The PDK used here is ASAP7 with modified .lib files: the timing, capacitance and power values were changed, while the .lef, .gds and wire RC files are unchanged. All results below are for the modified .lib, and differ from what the original PDK gives.

### src/rtl/neurocore_pkg.sv
`default_nettype none
// ============================================================================
// Module      : neurocore_pkg
// Description : Shared constants and types for the LIF neuron array: config
//               addresses, update FSM state encoding and reset defaults.
// Revision    : 1.0 - initial release
// ============================================================================
package neurocore_pkg;

    localparam logic [1:0] CFG_THRESH = 2'd0;
    localparam logic [1:0] CFG_LEAK   = 2'd1;
    localparam logic [1:0] CFG_REFRAC = 2'd2;
    localparam logic [1:0] CFG_VRESET = 2'd3;

    typedef enum logic [1:0] {
        S_IDLE    = 2'd0,
        S_UPDATE  = 2'd1,
        S_PUBLISH = 2'd2
    } state_t;

    localparam int RST_THRESHOLD = 100;
    localparam int RST_LEAK      = 2;
    localparam int RST_REFRAC    = 2;
    localparam int RST_VRESET    = 0;

endpackage
`default_nettype wire

### src/rtl/lif_update.sv
`default_nettype none
// ============================================================================
// Module      : lif_update
// Description : Combinational single-neuron leaky integrate-and-fire step.
// Revision    : 1.0 - initial release
// ============================================================================
module lif_update #(
    parameter int V_WIDTH   = 8,
    parameter int REF_WIDTH = 4
) (
    input  logic [V_WIDTH-1:0]   v,
    input  logic [V_WIDTH-1:0]   acc,
    input  logic [REF_WIDTH-1:0] ref_cnt,
    input  logic [V_WIDTH-1:0]   threshold,
    input  logic [2:0]           leak_shift,
    input  logic [REF_WIDTH-1:0] refrac_period,
    input  logic [V_WIDTH-1:0]   v_reset,
    output logic [V_WIDTH-1:0]   v_next,
    output logic [REF_WIDTH-1:0] ref_next,
    output logic                 spike
);

    logic [V_WIDTH:0]   w_leaked;
    logic [V_WIDTH:0]   w_sum;
    logic [V_WIDTH-1:0] w_vn;

    // One extra bit holds the leak+integrate result before saturation.
    assign w_leaked = {1'b0, v} - ({1'b0, v} >> leak_shift);
    assign w_sum    = w_leaked + {1'b0, acc};
    assign w_vn     = w_sum[V_WIDTH] ? {V_WIDTH{1'b1}} : w_sum[V_WIDTH-1:0];

    always_comb begin
        v_next   = w_vn;
        ref_next = '0;
        spike    = 1'b0;
        if (ref_cnt != '0) begin
            ref_next = ref_cnt - 1'b1;
            v_next   = v_reset;
        end else if (w_vn >= threshold) begin
            spike    = 1'b1;
            v_next   = v_reset;
            ref_next = refrac_period;
        end
    end

endmodule
`default_nettype wire

### src/rtl/lif_neuron_array.sv
`default_nettype none
// ============================================================================
// Module      : lif_neuron_array
// Description : Time-multiplexed array of N LIF neurons, one update per cycle
//               after a step pulse. Optional macro SPIKE_COUNT_EN adds
//               per-neuron saturating spike counters on dbg_count.
// Revision    : 1.0 - initial release
// ============================================================================
module lif_neuron_array
    import neurocore_pkg::*;
#(
    parameter  int N_NEURONS = 4,
    parameter  int V_WIDTH   = 8,
    parameter  int REF_WIDTH = 4,
    localparam int IDX_W     = $clog2(N_NEURONS)
) (
    input  logic                 clk,
    input  logic                 rst_n,
    input  logic                 cfg_we,
    input  logic [1:0]           cfg_addr,
    input  logic [V_WIDTH-1:0]   cfg_data,
    input  logic                 cur_we,
    input  logic [IDX_W-1:0]     cur_idx,
    input  logic [V_WIDTH-1:0]   cur_data,
    input  logic                 step,
    output logic                 busy,
    output logic [N_NEURONS-1:0] spikes,
    output logic                 spike_valid,
    input  logic [IDX_W-1:0]     dbg_idx,
    output logic [V_WIDTH-1:0]   dbg_vmem,
    output logic [7:0]           dbg_count
);

    localparam logic [IDX_W-1:0] c_last_idx = IDX_W'(N_NEURONS - 1);

    state_t                 r_state;
    logic [IDX_W-1:0]       r_idx;
    logic [N_NEURONS-1:0]   r_work;
    logic [N_NEURONS-1:0]   r_spikes;
    logic                   r_spike_valid;
    logic [V_WIDTH-1:0]     r_threshold;
    logic [2:0]             r_leak_shift;
    logic [REF_WIDTH-1:0]   r_refrac;
    logic [V_WIDTH-1:0]     r_v_reset;
    logic [V_WIDTH-1:0]     r_vmem [N_NEURONS];
    logic [V_WIDTH-1:0]     r_acc  [N_NEURONS];
    logic [REF_WIDTH-1:0]   r_ref  [N_NEURONS];

    logic [V_WIDTH-1:0]     w_v_next;
    logic [REF_WIDTH-1:0]   w_ref_next;
    logic                   w_spike;
    logic [N_NEURONS-1:0]   w_spike_vec;

    lif_update #(
        .V_WIDTH   (V_WIDTH),
        .REF_WIDTH (REF_WIDTH)
    ) u_lif_update (
        .v             (r_vmem[r_idx]),
        .acc           (r_acc[r_idx]),
        .ref_cnt       (r_ref[r_idx]),
        .threshold     (r_threshold),
        .leak_shift    (r_leak_shift),
        .refrac_period (r_refrac),
        .v_reset       (r_v_reset),
        .v_next        (w_v_next),
        .ref_next      (w_ref_next),
        .spike         (w_spike)
    );

    assign w_spike_vec = w_spike ? ({{(N_NEURONS-1){1'b0}}, 1'b1} << r_idx) : '0;

    // The published vector is loaded on the way into PUBLISH so it is visible
    // in the same cycle as the valid pulse.
    always_ff @(posedge clk) begin
        if (!rst_n) begin
            r_state       <= S_IDLE;
            r_idx         <= '0;
            r_work        <= '0;
            r_spikes      <= '0;
            r_spike_valid <= 1'b0;
            r_threshold   <= V_WIDTH'(RST_THRESHOLD);
            r_leak_shift  <= 3'(RST_LEAK);
            r_refrac      <= REF_WIDTH'(RST_REFRAC);
            r_v_reset     <= V_WIDTH'(RST_VRESET);
            for (int j = 0; j < N_NEURONS; j++) begin
                r_vmem[j] <= '0;
                r_ref[j]  <= '0;
            end
        end else begin
            r_spike_valid <= 1'b0;
            case (r_state)
                S_IDLE: begin
                    if (cfg_we) begin
                        case (cfg_addr)
                            CFG_THRESH: r_threshold  <= cfg_data;
                            CFG_LEAK:   r_leak_shift <= cfg_data[2:0];
                            CFG_REFRAC: r_refrac     <= cfg_data[REF_WIDTH-1:0];
                            default:    r_v_reset    <= cfg_data;
                        endcase
                    end
                    if (step) begin
                        r_state <= S_UPDATE;
                        r_idx   <= '0;
                        r_work  <= '0;
                    end
                end
                S_UPDATE: begin
                    r_vmem[r_idx] <= w_v_next;
                    r_ref[r_idx]  <= w_ref_next;
                    if (r_idx == c_last_idx) begin
                        r_state       <= S_PUBLISH;
                        r_spikes      <= r_work | w_spike_vec;
                        r_spike_valid <= 1'b1;
                    end else begin
                        r_idx  <= r_idx + 1'b1;
                        r_work <= r_work | w_spike_vec;
                    end
                end
                S_PUBLISH: r_state <= S_IDLE;
                default:   r_state <= S_IDLE;
            endcase
        end
    end

    // The neuron being updated takes only a same-cycle injection; its old
    // accumulator value is consumed by the datapath.
    for (genvar j = 0; j < N_NEURONS; j++) begin : g_acc
        logic             w_hit;
        logic             w_consume;
        logic [V_WIDTH:0] w_acc_sum;

        assign w_hit     = cur_we && (cur_idx == IDX_W'(j));
        assign w_consume = (r_state == S_UPDATE) && (r_idx == IDX_W'(j));
        assign w_acc_sum = {1'b0, r_acc[j]} + {1'b0, cur_data};

        always_ff @(posedge clk) begin
            if (!rst_n)
                r_acc[j] <= '0;
            else if (w_consume)
                r_acc[j] <= w_hit ? cur_data : '0;
            else if (w_hit)
                r_acc[j] <= w_acc_sum[V_WIDTH] ? {V_WIDTH{1'b1}} : w_acc_sum[V_WIDTH-1:0];
        end
    end

`ifdef SPIKE_COUNT_EN
    logic [7:0] r_count [N_NEURONS];

    for (genvar j = 0; j < N_NEURONS; j++) begin : g_spike_count
        always_ff @(posedge clk) begin
            if (!rst_n)
                r_count[j] <= '0;
            else if ((r_state == S_UPDATE) && (r_idx == IDX_W'(j)) && w_spike
                     && (r_count[j] != 8'hFF))
                r_count[j] <= r_count[j] + 8'd1;
        end
    end

    assign dbg_count = r_count[dbg_idx];
`else
    assign dbg_count = 8'd0;
`endif

    assign busy        = (r_state != S_IDLE);
    assign spikes      = r_spikes;
    assign spike_valid = r_spike_valid;
    assign dbg_vmem    = r_vmem[dbg_idx];

endmodule
`default_nettype wire

### config.mk
export PLATFORM = asap7
export DESIGN_NAME = lif_neuron_array
export DESIGN_NICKNAME = d
export VERILOG_FILES = /design/src/rtl/neurocore_pkg.sv /design/src/rtl/lif_update.sv /design/src/rtl/lif_neuron_array.sv
export SDC_FILE = /design/constraint.sdc
export NUM_CORES = 1
export LEC_CHECK = 0
export BUFFER_PORTS_ARGS = -buffer_cell BUFx2_ASAP7_75t_R
export CAP_MARGIN = 0
export CELL_PAD_IN_SITES_DETAIL_PLACEMENT = 1
export CELL_PAD_IN_SITES_GLOBAL_PLACEMENT = 1
export CORE_ASPECT_RATIO = 1.5
export CORE_MARGIN = 2.5
export CORE_UTILIZATION = 45
export CORNER = TC
export CTS_BUF_LIST = BUFx4_ASAP7_75t_R BUFx8_ASAP7_75t_R
export DETAILED_ROUTE_END_ITERATION = 10
export HOLD_SLACK_MARGIN = 6.0
export PLACE_DENSITY_LB_ADDON = 0.1
export SLEW_MARGIN = 40
export SYNTH_ARGS = -nofsm -noshare
export SYNTH_HDL_FRONTEND = slang
export SYNTH_SLANG_ARGS = --single-unit
export TC_NLDM_LIB_FILES = /design/modified/asap7sc7p5t_AO_RVT_TT_nldm_211120.lib /design/modified/asap7sc7p5t_INVBUF_RVT_TT_nldm_220122.lib /design/modified/asap7sc7p5t_OA_RVT_TT_nldm_211120.lib /design/modified/asap7sc7p5t_SIMPLE_RVT_TT_nldm_211120.lib /design/modified/asap7sc7p5t_SEQ_RVT_TT_nldm_220123.lib
### constraint.sdc
# times in ps, capacitances in fF
create_clock -name clk -period 920 [get_ports clk]
set_clock_uncertainty 15 [all_clocks]
set_input_delay 138 -clock clk [delete_from_list [all_inputs] [get_ports clk]]
set_output_delay 138 -clock clk [all_outputs]
set_load 1 [all_outputs]
### asap7_excerpts/config.mk
# Some lines of asap7/config.mk
# The design's config.mk overrides what is set with ?=.
export DONT_USE_CELLS          = *x1p*_ASAP7* *xp*_ASAP7*
export DONT_USE_CELLS          += SDF* ICG*
export MIN_ROUTING_LAYER       ?= M2
export MIN_CLK_ROUTING_LAYER   ?= M4
export MAX_ROUTING_LAYER       ?= M7
### asap7_excerpts/tech.lef
# Some lines of asap7/lef/asap7_tech_1x_201209.lef
LAYER M1
  TYPE ROUTING ;
  DIRECTION VERTICAL ;
  PITCH 0.036 ;
  WIDTH 0.018 ;
END M1
LAYER M2
  TYPE ROUTING ;
  DIRECTION HORIZONTAL ;
  WIDTH 0.018 ;
  PITCH 0.045 0.036 ;
END M2
LAYER M3
  TYPE ROUTING ;
  DIRECTION VERTICAL ;
  PITCH 0.036 ;
  WIDTH 0.018 ;
END M3
LAYER M4
  TYPE ROUTING ;
  DIRECTION HORIZONTAL ;
  PITCH 0.048 ;
  WIDTH 0.024 ;
END M4
LAYER M5
  TYPE ROUTING ;
  DIRECTION VERTICAL ;
  PITCH 0.048 ;
  WIDTH 0.024 ;
END M5
LAYER M6
  TYPE ROUTING ;
  DIRECTION HORIZONTAL ;
  PITCH 0.064 ;
  WIDTH 0.032 ;
END M6
LAYER M7
  TYPE ROUTING ;
  DIRECTION VERTICAL ;
  PITCH 0.064 ;
  WIDTH 0.032 ;
  TYPE ROUTING ;
  DIRECTION VERTICAL ;
END M7
# Some lines of asap7/lef/asap7sc7p5t_28_R_1x_220121a.lef
SITE asap7sc7p5t
  CLASS CORE ;
  SIZE 0.054 BY 0.270 ;
END asap7sc7p5t
### asap7_excerpts/setRC.tcl
# Some lines of asap7/setRC.tcl
# kohm/um and fF/um, for estimates until the routed wires are extracted.
set_layer_rc -layer M2 -resistance 4.62311E-02 -capacitance 1.84542E-01
set_layer_rc -layer M3 -resistance 3.63251E-02 -capacitance 1.53955E-01
set_layer_rc -layer M4 -resistance 2.03083E-02 -capacitance 1.89434E-01
set_layer_rc -layer M5 -resistance 1.93005E-02 -capacitance 1.71593E-01
set_layer_rc -layer M6 -resistance 1.18619E-02 -capacitance 1.76146E-01
set_layer_rc -layer M7 -resistance 1.25311E-02 -capacitance 1.47030E-01
set_wire_rc -signal -resistance 3.23151E-02 -capacitance 1.73323E-01
set_wire_rc -clock -resistance 5.13971E-02 -capacitance 1.44549E-01
### asap7_excerpts/modified/cells.lib
/* modified .lib (not the original values) */
/* Excerpt of the modified library that the flow read. Cells: for some kinds of gate, the type with
   the most instances after synthesis. Some cells of the worst setup path after synthesis are
   included. Some of that path's arcs have their delay table, with only the index points near the
   path's slews and loads. Where several tables fit an arc's edges, the slowest sets its delay;
   tables that set no delay on this path are left out. The other tables are samples, cut to their
   first index points. All files have the units and conditions of the first. Other cells, attributes
   and tables are omitted. */
/* /design/modified/asap7sc7p5t_AO_RVT_TT_nldm_211120.lib (modified) */
library (asap7sc7p5t_AO_RVT_TT_nldm_211120) {
  delay_model : table_lookup;
  capacitive_load_unit (1,ff);
  leakage_power_unit : "1pW";
  time_unit : "1ps";
  voltage_unit : "1V";
  nom_voltage : 0.7;
  lu_table_template (delay_template_7x7_x1) {
    variable_1 : input_net_transition;
    variable_2 : total_output_net_capacitance;
  }
  power_lut_template (power_template_7x7_x1) {
    variable_1 : input_transition_time;
    variable_2 : total_output_net_capacitance;
  }
  cell (AO21x1_ASAP7_75t_R) {
    area : 0.08748;
    leakage_power () {
      value : 166.226;
    }
    pin (Y) {
      direction : output;
      function : "(A1 * A2) + (B)";
      internal_power () {
        related_pin : "B";
        when : "(!A1 * !A2)";
        rise_power (power_template_7x7_x1) {
          index_1 ("5, 10, 20");
          index_2 ("0.72, 1.44, 2.88");
          values ( \
            "0.176876, 0.18397, 0.189779", \
            "0.169596, 0.17629, 0.182312", \
            "0.162463, 0.168104, 0.175704" \
          );
        }
      }
    }
    pin (A1) {
      direction : input;
      capacitance : 0.722832;
    }
    pin (A2) {
      direction : input;
      capacitance : 0.741026;
    }
    pin (B) {
      direction : input;
      capacitance : 0.741958;
    }
  }
  cell (AO32x1_ASAP7_75t_R) {
    area : 0.11664;
    pin (Y) {
      direction : output;
      function : "(A1 * A2 * A3) + (B1 * B2)";
      timing () {
        related_pin : "B1";
        timing_sense : positive_unate;
        timing_type : combinational;
        when : "(A1 * A2 * !A3 * B2)";
        cell_fall (delay_template_7x7_x1) {
          index_1 ("10, 20");
          index_2 ("1.44, 2.88");
          values ( \
            "23.8139, 27.8621", \
            "25.8484, 29.969" \
          );
        }
      }
    }
    pin (A1) {
      direction : input;
      capacitance : 0.653119;
    }
    pin (A2) {
      direction : input;
      capacitance : 0.541934;
    }
    pin (A3) {
      direction : input;
      capacitance : 0.604925;
    }
    pin (B1) {
      direction : input;
      capacitance : 0.575966;
    }
    pin (B2) {
      direction : input;
      capacitance : 0.521473;
    }
  }
}
/* /design/modified/asap7sc7p5t_INVBUF_RVT_TT_nldm_220122.lib (modified) */
library (asap7sc7p5t_INVBUF_RVT_TT_nldm_211120) {
  lu_table_template (delay_template_7x7_x1) {
    variable_1 : input_net_transition;
    variable_2 : total_output_net_capacitance;
  }
  cell (BUFx2_ASAP7_75t_R) {
    area : 0.0729;
    leakage_power () {
      value : 207.368;
    }
    pin (Y) {
      direction : output;
      function : "A";
    }
    pin (A) {
      direction : input;
      capacitance : 0.534279;
    }
  }
  cell (BUFx3_ASAP7_75t_R) {
    area : 0.08748;
    pin (Y) {
      direction : output;
      function : "A";
      timing () {
        related_pin : "A";
        timing_sense : positive_unate;
        timing_type : combinational;
        cell_rise (delay_template_7x7_x1) {
          index_1 ("20, 40");
          index_2 ("5.76, 11.52");
          values ( \
            "25.3433, 32.6755", \
            "30.3897, 37.8143" \
          );
        }
      }
    }
    pin (A) {
      direction : input;
      capacitance : 0.62959;
    }
  }
  cell (INVx1_ASAP7_75t_R) {
    area : 0.04374;
    leakage_power () {
      value : 99.7597;
    }
    pin (Y) {
      direction : output;
      function : "!A";
      timing () {
        related_pin : "A";
        timing_sense : negative_unate;
        timing_type : combinational;
        cell_rise (delay_template_7x7_x1) {
          index_1 ("5, 10, 20");
          index_2 ("0.72, 1.44");
          values ( \
            "4.48965, 6.39681", \
            "5.65458, 7.55034", \
            "7.53558, 9.92459" \
          );
        }
      }
    }
    pin (A) {
      direction : input;
      capacitance : 0.576533;
    }
  }
}
/* /design/modified/asap7sc7p5t_OA_RVT_TT_nldm_211120.lib (modified) */
library (asap7sc7p5t_OA_RVT_TT_nldm_211120) {
  lu_table_template (delay_template_7x7_x1) {
    variable_1 : input_net_transition;
    variable_2 : total_output_net_capacitance;
  }
  cell (OA211x2_ASAP7_75t_R) {
    area : 0.11664;
    leakage_power () {
      value : 232.916;
    }
    pin (Y) {
      direction : output;
      function : "(A1 * B * C) + (A2 * B * C)";
      timing () {
        related_pin : "B";
        timing_sense : positive_unate;
        timing_type : combinational;
        when : "(A1 * A2 * C)";
        cell_fall (delay_template_7x7_x1) {
          index_1 ("10, 20, 40");
          index_2 ("1.44, 2.88");
          values ( \
            "38.3088, 42.5132", \
            "41.7412, 45.9254", \
            "49.6369, 53.7657" \
          );
        }
      }
    }
    pin (A1) {
      direction : input;
      capacitance : 0.644281;
    }
    pin (A2) {
      direction : input;
      capacitance : 0.682319;
    }
    pin (B) {
      direction : input;
      capacitance : 0.519832;
    }
    pin (C) {
      direction : input;
      capacitance : 0.533879;
    }
  }
}
/* /design/modified/asap7sc7p5t_SIMPLE_RVT_TT_nldm_211120.lib (modified) */
library (asap7sc7p5t_SIMPLE_RVT_TT_nldm_211120) {
  lu_table_template (delay_template_7x7_x1) {
    variable_1 : input_net_transition;
    variable_2 : total_output_net_capacitance;
  }
  power_lut_template (power_template_7x7_x1) {
    variable_1 : input_transition_time;
    variable_2 : total_output_net_capacitance;
  }
  cell (AND3x1_ASAP7_75t_R) {
    area : 0.08748;
    leakage_power () {
      value : 128.973;
    }
    pin (Y) {
      direction : output;
      function : "(A * B * C)";
    }
    pin (A) {
      direction : input;
      capacitance : 0.701808;
    }
    pin (B) {
      direction : input;
      capacitance : 0.658088;
    }
    pin (C) {
      direction : input;
      capacitance : 0.657225;
    }
  }
  cell (AND3x4_ASAP7_75t_R) {
    area : 0.20412;
    pin (Y) {
      direction : output;
      function : "(A * B * C)";
      timing () {
        related_pin : "C";
        timing_sense : positive_unate;
        timing_type : combinational;
        cell_rise (delay_template_7x7_x1) {
          index_1 ("10, 20");
          index_2 ("2.88, 5.76");
          values ( \
            "26.5699, 30.4223", \
            "28.4033, 32.2418" \
          );
        }
      }
    }
    pin (A) {
      direction : input;
      capacitance : 1.18394;
    }
    pin (B) {
      direction : input;
      capacitance : 1.13388;
    }
    pin (C) {
      direction : input;
      capacitance : 1.1719;
    }
  }
  cell (FAx1_ASAP7_75t_R) {
    area : 0.20412;
    leakage_power () {
      value : 324.649;
    }
    pin (CON) {
      direction : output;
      function : "(!A * !B) + (!A * !CI) + (!B * !CI)";
    }
    pin (SN) {
      direction : output;
      function : "(A * B * !CI) + (A * !B * CI) + (!A * B * CI) + (!A * !B * !CI)";
      timing () {
        related_pin : "B";
        timing_sense : positive_unate;
        timing_type : combinational;
        when : "(A * !CI)";
        cell_rise (delay_template_7x7_x1) {
          index_1 ("20, 40, 80");
          index_2 ("2.88, 5.76");
          values ( \
            "61.9237, 103.017", \
            "66.8276, 107.894", \
            "77.4298, 118.581" \
          );
        }
      }
    }
    pin (A) {
      direction : input;
      capacitance : 1.64426;
    }
    pin (B) {
      direction : input;
      capacitance : 1.79704;
    }
    pin (CI) {
      direction : input;
      capacitance : 1.34501;
    }
  }
  cell (NAND2x1_ASAP7_75t_R) {
    area : 0.08748;
    leakage_power () {
      value : 150.539;
    }
    pin (Y) {
      direction : output;
      function : "(!A) + (!B)";
      internal_power () {
        related_pin : "B";
        rise_power (power_template_7x7_x1) {
          index_1 ("5, 10, 20");
          index_2 ("0.72, 1.44, 2.88");
          values ( \
            "0.259819, 0.270155, 0.278526", \
            "0.249598, 0.257695, 0.267062", \
            "0.239486, 0.245647, 0.254981" \
          );
        }
      }
    }
    pin (A) {
      direction : input;
      capacitance : 0.910968;
    }
    pin (B) {
      direction : input;
      capacitance : 0.911105;
    }
  }
  cell (NAND2x2_ASAP7_75t_R) {
    area : 0.1458;
    pin (Y) {
      direction : output;
      function : "(!A) + (!B)";
      timing () {
        related_pin : "B";
        timing_sense : negative_unate;
        timing_type : combinational;
        cell_rise (delay_template_7x7_x1) {
          index_1 ("10, 20, 40, 80");
          index_2 ("2.88, 5.76");
          values ( \
            "14.013, 20.1835", \
            "17.7653, 23.9415", \
            "23.7787, 31.5862", \
            "32.4427, 42.955" \
          );
        }
      }
    }
    pin (A) {
      direction : input;
      capacitance : 1.76829;
    }
    pin (B) {
      direction : input;
      capacitance : 1.87636;
    }
  }
  cell (NOR2x1_ASAP7_75t_R) {
    area : 0.08748;
    leakage_power () {
      value : 111.605;
    }
    pin (Y) {
      direction : output;
      function : "(!A * !B)";
      timing () {
        related_pin : "B";
        timing_sense : negative_unate;
        timing_type : combinational;
        cell_rise (delay_template_7x7_x1) {
          index_1 ("10, 20");
          index_2 ("1.44, 2.88, 5.76");
          values ( \
            "12.2202, 17.6375, 28.4235", \
            "15.1922, 20.7581, 31.5808" \
          );
        }
      }
    }
    pin (A) {
      direction : input;
      capacitance : 1.01137;
    }
    pin (B) {
      direction : input;
      capacitance : 1.02735;
    }
  }
  cell (OR2x2_ASAP7_75t_R) {
    area : 0.08748;
    pin (Y) {
      direction : output;
      function : "(A) + (B)";
      timing () {
        related_pin : "B";
        timing_sense : positive_unate;
        timing_type : combinational;
        cell_rise (delay_template_7x7_x1) {
          index_1 ("40, 80, 160");
          index_2 ("1.44, 2.88");
          values ( \
            "19.6698, 22.0416", \
            "24.9345, 27.3971", \
            "32.0278, 34.6753" \
          );
        }
      }
    }
    pin (A) {
      direction : input;
      capacitance : 0.547254;
    }
    pin (B) {
      direction : input;
      capacitance : 0.562425;
    }
  }
  cell (OR3x1_ASAP7_75t_R) {
    area : 0.08748;
    leakage_power () {
      value : 236.1;
    }
    pin (Y) {
      direction : output;
      function : "(A) + (B) + (C)";
    }
    pin (A) {
      direction : input;
      capacitance : 0.63883;
    }
    pin (B) {
      direction : input;
      capacitance : 0.597307;
    }
    pin (C) {
      direction : input;
      capacitance : 0.597616;
    }
  }
  cell (TIELOx1_ASAP7_75t_R) {
    area : 0.04374;
    leakage_power () {
      value : 3.69197;
    }
    pin (L) {
      direction : output;
      function : "0";
    }
  }
  cell (XNOR2x2_ASAP7_75t_R) {
    area : 0.16038;
    leakage_power () {
      value : 399.748;
    }
    pin (Y) {
      direction : output;
      function : "(A * B) + (!A * !B)";
      timing () {
        related_pin : "A";
        timing_sense : positive_unate;
        timing_type : combinational;
        when : "B";
        cell_rise (delay_template_7x7_x1) {
          index_1 ("5, 10, 20");
          index_2 ("1.44, 2.88");
          values ( \
            "13.183, 15.4078", \
            "13.8781, 16.1026", \
            "15.2315, 17.4487" \
          );
        }
      }
    }
    pin (A) {
      direction : input;
      capacitance : 0.865663;
    }
    pin (B) {
      direction : input;
      capacitance : 0.83691;
    }
  }
}
/* /design/modified/asap7sc7p5t_SEQ_RVT_TT_nldm_220123.lib (modified) */
library (asap7sc7p5t_SEQ_RVT_TT_nldm_220123) {
  lu_table_template (delay_template_7x7) {
    variable_1 : input_net_transition;
    variable_2 : total_output_net_capacitance;
  }
  power_lut_template (passive_power_template_7x1) {
    variable_1 : input_transition_time;
  }
  cell (DFFHQNx1_ASAP7_75t_R) {
    area : 0.2916;
    leakage_power () {
      value : 532.99;
    }
    pin (QN) {
      direction : output;
      function : "IQN";
      timing () {
        related_pin : "CLK";
        timing_sense : non_unate;
        timing_type : rising_edge;
        cell_rise (delay_template_7x7) {
          index_1 ("5, 10");
          index_2 ("0.72, 1.44, 2.88, 5.76");
          values ( \
            "39.8528, 43.9947, 50.7407, 62.0521", \
            "41.3196, 45.4662, 52.2136, 63.5236" \
          );
        }
      }
    }
    pin (CLK) {
      direction : input;
      capacitance : 0.631399;
      internal_power () {
        when : "(!D * !QN)";
        fall_power (passive_power_template_7x1) {
          index_1 ("5, 10, 20");
          values ( \
            "1.0616, 1.05525, 1.04434" \
          );
        }
      }
    }
    pin (D) {
      direction : input;
      capacitance : 0.743233;
    }
    ff (IQN,IQNN) {
      clocked_on : "CLK";
      next_state : "!D";
    }
  }
}
# results with the modified .lib
Use of the excerpt's cells after synthesis
{ "synth_cell_usage": {"columns": ["cell_type", "n", "total_area_um2"], "rows": [
  ["INVx1", 139, 6.080],
  ["DFFHQNx1", 118, 34.409],
  ["AO21x1", 101, 8.835],
  ["NAND2x1", 100, 8.748],
  ["OA211x2", 75, 8.748],
  ["BUFx2", 69, 5.030],
  ["AND3x1", 56, 4.899],
  ["OR3x1", 47, 4.112],
  ["NOR2x1", 43, 3.762],
  ["AO32x1", 38, 4.432],
  ["FAx1", 27, 5.511],
  ["OR2x2", 22, 1.925],
  ["XNOR2x2", 17, 2.726],
  ["BUFx3", 5, 0.437],
  ["AND3x4", 1, 0.204],
  ["NAND2x2", 1, 0.146],
  ["TIELOx1", 1, 0.044],
  ["other types (24)", 198, 24.582],
  ["all cells", 1058, 124.630]
]} }

Slew, load and delay along the worst setup path after synthesis
No wires, ideal clock.
{ "synth_launch": {"kind": "register to register", "launch_clock_arrival_ps": 0.0} }
{ "synth_path_arcs": {"columns": ["cell_type", "arc", "edge_in_out", "in_slew_ps", "fanout", "load_cap_fF", "arc_delay_ps", "t_out_ps"], "rows": [
  ["DFFHQNx1", "CLK to QN", "rise to rise", 0.0, 3, 2.54, 47.7, 47.7],
  ["BUFx3", "A to Y", "rise to rise", 29.1, 10, 8.26, 30.8, 78.5],
  ["BUFx3", "A to Y", "rise to rise", 26.8, 10, 7.69, 29.5, 108.1],
  ["BUFx3", "A to Y", "rise to rise", 25.2, 10, 7.51, 28.9, 136.9],
  ["BUFx3", "A to Y", "rise to rise", 24.7, 10, 8.30, 29.8, 166.7],
  ["BUFx2", "A to Y", "rise to rise", 26.8, 10, 7.49, 34.7, 201.4],
  ["NAND2x1", "B to Y", "rise to fall", 34.4, 1, 0.51, 11.6, 213.0],
  ["OA211x2", "B to Y", "fall to fall", 13.2, 1, 1.02, 38.2, 251.2],
  ["NOR2x1", "B to Y", "fall to rise", 14.7, 1, 1.80, 15.0, 266.2],
  ["FAx1", "B to SN", "rise to rise", 20.3, 5, 3.96, 77.4, 343.6],
  ["OR2x2", "B to Y", "rise to rise", 94.1, 3, 2.57, 28.1, 371.8],
  ["AND3x4", "C to Y", "rise to rise", 12.5, 1, 1.65, 25.4, 397.2],
  ["OAI21x1", "B to Y", "rise to fall", 11.0, 5, 5.01, 23.5, 420.6],
  ["AO21x2", "A1 to Y", "fall to fall", 37.4, 5, 3.29, 27.8, 448.5],
  ["OA211x2", "B to Y", "fall to fall", 12.9, 2, 1.14, 38.4, 486.9],
  ["AO32x1", "B1 to Y", "fall to fall", 15.1, 2, 1.45, 24.9, 511.8],
  ["OA211x2", "A2 to Y", "fall to fall", 12.0, 2, 2.22, 37.0, 548.8],
  ["AO22x2", "B2 to Y", "fall to fall", 19.0, 5, 7.03, 29.5, 578.4],
  ["NAND2x2", "B to Y", "fall to rise", 21.5, 5, 3.62, 19.8, 598.2],
  ["BUFx6f", "A to Y", "rise to rise", 25.4, 10, 6.79, 22.8, 621.0],
  ["AO221x1", "A1 to Y", "rise to rise", 13.7, 1, 0.74, 20.8, 641.8]
]} }
{ "synth_path_end": {"arrival_ps": 641.8, "required_ps": 888.1, "slack_ps": 246.2} }

# results with the modified .lib
==> out/metrics.cfg <==
[run_status]
outcome=complete, no violations

[clocking]
worstSkewPairLatency_ps=78
cts_setup_buffers=0
cts_sinks=118
hold_buffers=0
path_clk_slew_ps=17
cts_made_buffers=17
clockBufferDepth=2
cts_tree=built
root_buffer=BUFx4
htreeDepth=4
ctsResizeCount=0

[route]
avgRoutedWirePerCell_um=2.694
avgViaCountPerCell=7.784
drt_iter0_drc=194
wl_m3_mm=1.848
drc=0
highest_layer=M5
wl_m4_um=199
first_pass_iters=5
wl_m2_mm=1.150
vias=9442
ant_nets=0
routed_wirelength_mm=3.268

[place]
io_buffers=40
dpl_cell_area_um2=126.3
dpl_worst_slack_ps=162.9
gp_congestion=0.5532
hpwl_mm=2.436

[setup_path]
rr_worst_depth=19
cp-end-kind=flop
cp_slowest_cell=DFFHQNx2
r2r_slack_ps=138
path_max_fanout=45
startpoint_type=flop
reg2reg_to=r_vmem[1][5]
cpPeakStageDelay_ps=103
worstPathCellList=BUFx6f -> NAND2x1 -> OA211x2 -> AO21x1 -> OA33x2 -> AND4x1 -> AND2x2 -> OAI21x1 -> FAx1 -> FAx1 -> AO221x1 -> AO22x1 -> NOR2x1 -> OA31x2 -> AO32x1 -> OA211x2 -> AO22x2 -> NAND2x2 -> AO221x1
critPathRequiredTime_ps=970
cp.arrival_ps=832
path_class=reg2reg

[run]
maxCapViolations=0

[cells_and_area]
fillCellCount=1915
syn2layout_area_growth_pct=5.849
finalInstanceArea_um2=131.9
nNetsFinal=1106
multi_input_area_um2=77.93
num_antenna_cells=0
drive_above_1_share_pct=29.30
ff_latch_area_um2=34.42
postLayoutCoreUtil_pct=48.91

[yosys]
netlist_top_cells_count=INVx1, DFFHQNx1, AO21x1, NAND2x1, OA211x2
synth_area_um2=124.6
synth_warnings=1
synth-xor-area-share_pct=2.971
synth_compound_area_share_pct=28.63
netlist.area_leader.share_pct=27.61
synth_comb_area_leader=compound AO/OA/AOI/OAI gates
ys_async_sr_fraction_pct=0
synthDistinctLibCells=41
netlist_instances=1058
synthSimpleGateAreaFrac_pct=24.30
synth_top_cell_by_area=DFFHQNx1
avgSynthCellArea_um2=0.1178
synth-adder-area-share_pct=6.633
synthFlopType=DFFHQNx1
seq_area_frac_synth_pct=27.61
synth_area_leaders=DFFHQNx1, AO21x1, NAND2x1, OA211x2, INVx1
ys_ff_latch=118
yosys.cell_count.top_type=INVx1

[global_route]
grt_overflow=0
grt_pass1_wl_mm=4.919
grt_pass1_vias=8961
grt.total_usage_pct=8.327
grt_max_degree=63

[floorplan]
die-area_um2=471.8
pin_count=49
rows=74
die_x_um=18.59
core_area_um2=269.7
die_y_um=25.38
start_util_pct=46.21

[worst_hold_path]
min_from=r_work[3]
hold_path_class=reg2reg
hold_path_end=r_work[3]
hold_depth=2

[power]
p_leak_nw=202.3
p_per_area_nw_per_um2=9147
vdd_drop_max_mv=4.683
p_total_w=0.001207

[timing]
final_max_slew_viol_count=0
fin_crit_ps=782.0
setup_ws_ps=138.0
worst_pin_slew_ps=183.5
tns_ps=0
setup-violations-final=0
rsz0062_at_grt=false
hold_viol_final=0
finalCritPeriodShare_pct=85.00
max_clock_freq_mhz=1279
slew_headroom_pct=42.65

[how the worst max path moves through the flow]
stage               from            to
floorplan           flop  r_vmem[3][0]
global placement    flop  r_vmem[1][2]
detailed placement  flop  r_vmem[1][2]
CTS                 flop  r_vmem[0][2]
global route        flop  r_vmem[0][2]
finish              flop  r_vmem[1][5]
[where the power goes]
part,switching [W],internal (W)
registers,0.0000102,0.000319
logic,0.000378,0.000334
clock network,0.0000816,0.0000835
total,0.000470,0.000737
[critical path, delay by kind of cell, from the launching register on]
kind / cells / cell delay (ps)
AOI/OAI and AO/OA: 11 / 355
adders and majority gates: 2 / 52
buffers and inverters: 1 / 47
DFF: 1 / 103
and+or+nand+nor: 5 / 149
[sequential cells by signal (all words and copies together) (netlist names), named ones only]
name and count:
r_threshold 8, r_state 2, spikes 4, r_idx 2, r_ref 16, r_acc 32, r_leak_shift 3, r_v_reset 8
spike_valid 1, r_refrac 4, r_work 4, r_vmem 32
[area by class of cell]
class | instances | area share [%]
clock buffer | 17 | 2.199
clock inverter | 15 | 1.370
inverter | 139 | 4.609
multi-input combinational | 721 | 59.07
sequential | 118 | 26.09
tap | 148 | 3.271
tie | 8 | 0.2653
timing repair buffer | 47 | 3.117
[layout by cell type, fill, tap and decap left out, types with 7 or more instances in the layout]
cell type / n
OAI21x1: 13
AO21x2: 7
AO221x1: 18
TIELOx1: 8
BUFx8: 16
INVx1: 140
OR2x2: 22
XNOR2x2: 17
AO21x1: 101
MAJx2: 21
AND3x1: 56
DFFHQNx1: 117
NOR2x1: 43
OA211x2: 75
AO32x1: 38
OA21x2: 19
OR3x1: 47
AND2x2: 44
AOI21x1: 13
FAx1: 27
BUFx2: 40
AO31x2: 13
AND4x1: 17
NAND2x1: 100
[routing by layer]
layer  up-vias  track usage (%)
M1        3593                -
M2        5408            15.94
M3         395            19.72
M4          46            2.131
M5           0            1.942
M6           0                0
M7           -                0
[stage by stage]
step / std cells / hold WS (ps)
6_report: 1213 / 33.59
5_1_grt: 1213 / 35.83
4_1_cts: 1209 / 34.05
3_5_place_dp: 1177 / 33.70
3_3_place_gp: 1177 / 33.31
2_1_floorplan: 1065 / 32.23
[cells by family after synthesis]
| kind of cell | after synthesis |
|---|---|
| other | 1 |
| adder cells (fa/ha/maj) | 48 |
| AND/OR/NAND/NOR | 339 |
| flip-flops | 118 |
| AO/OA/AOI/OAI | 311 |
| buffers and inverters | 218 |
| XOR/XNOR | 23 |
Power figures use the tool's default switching activity.
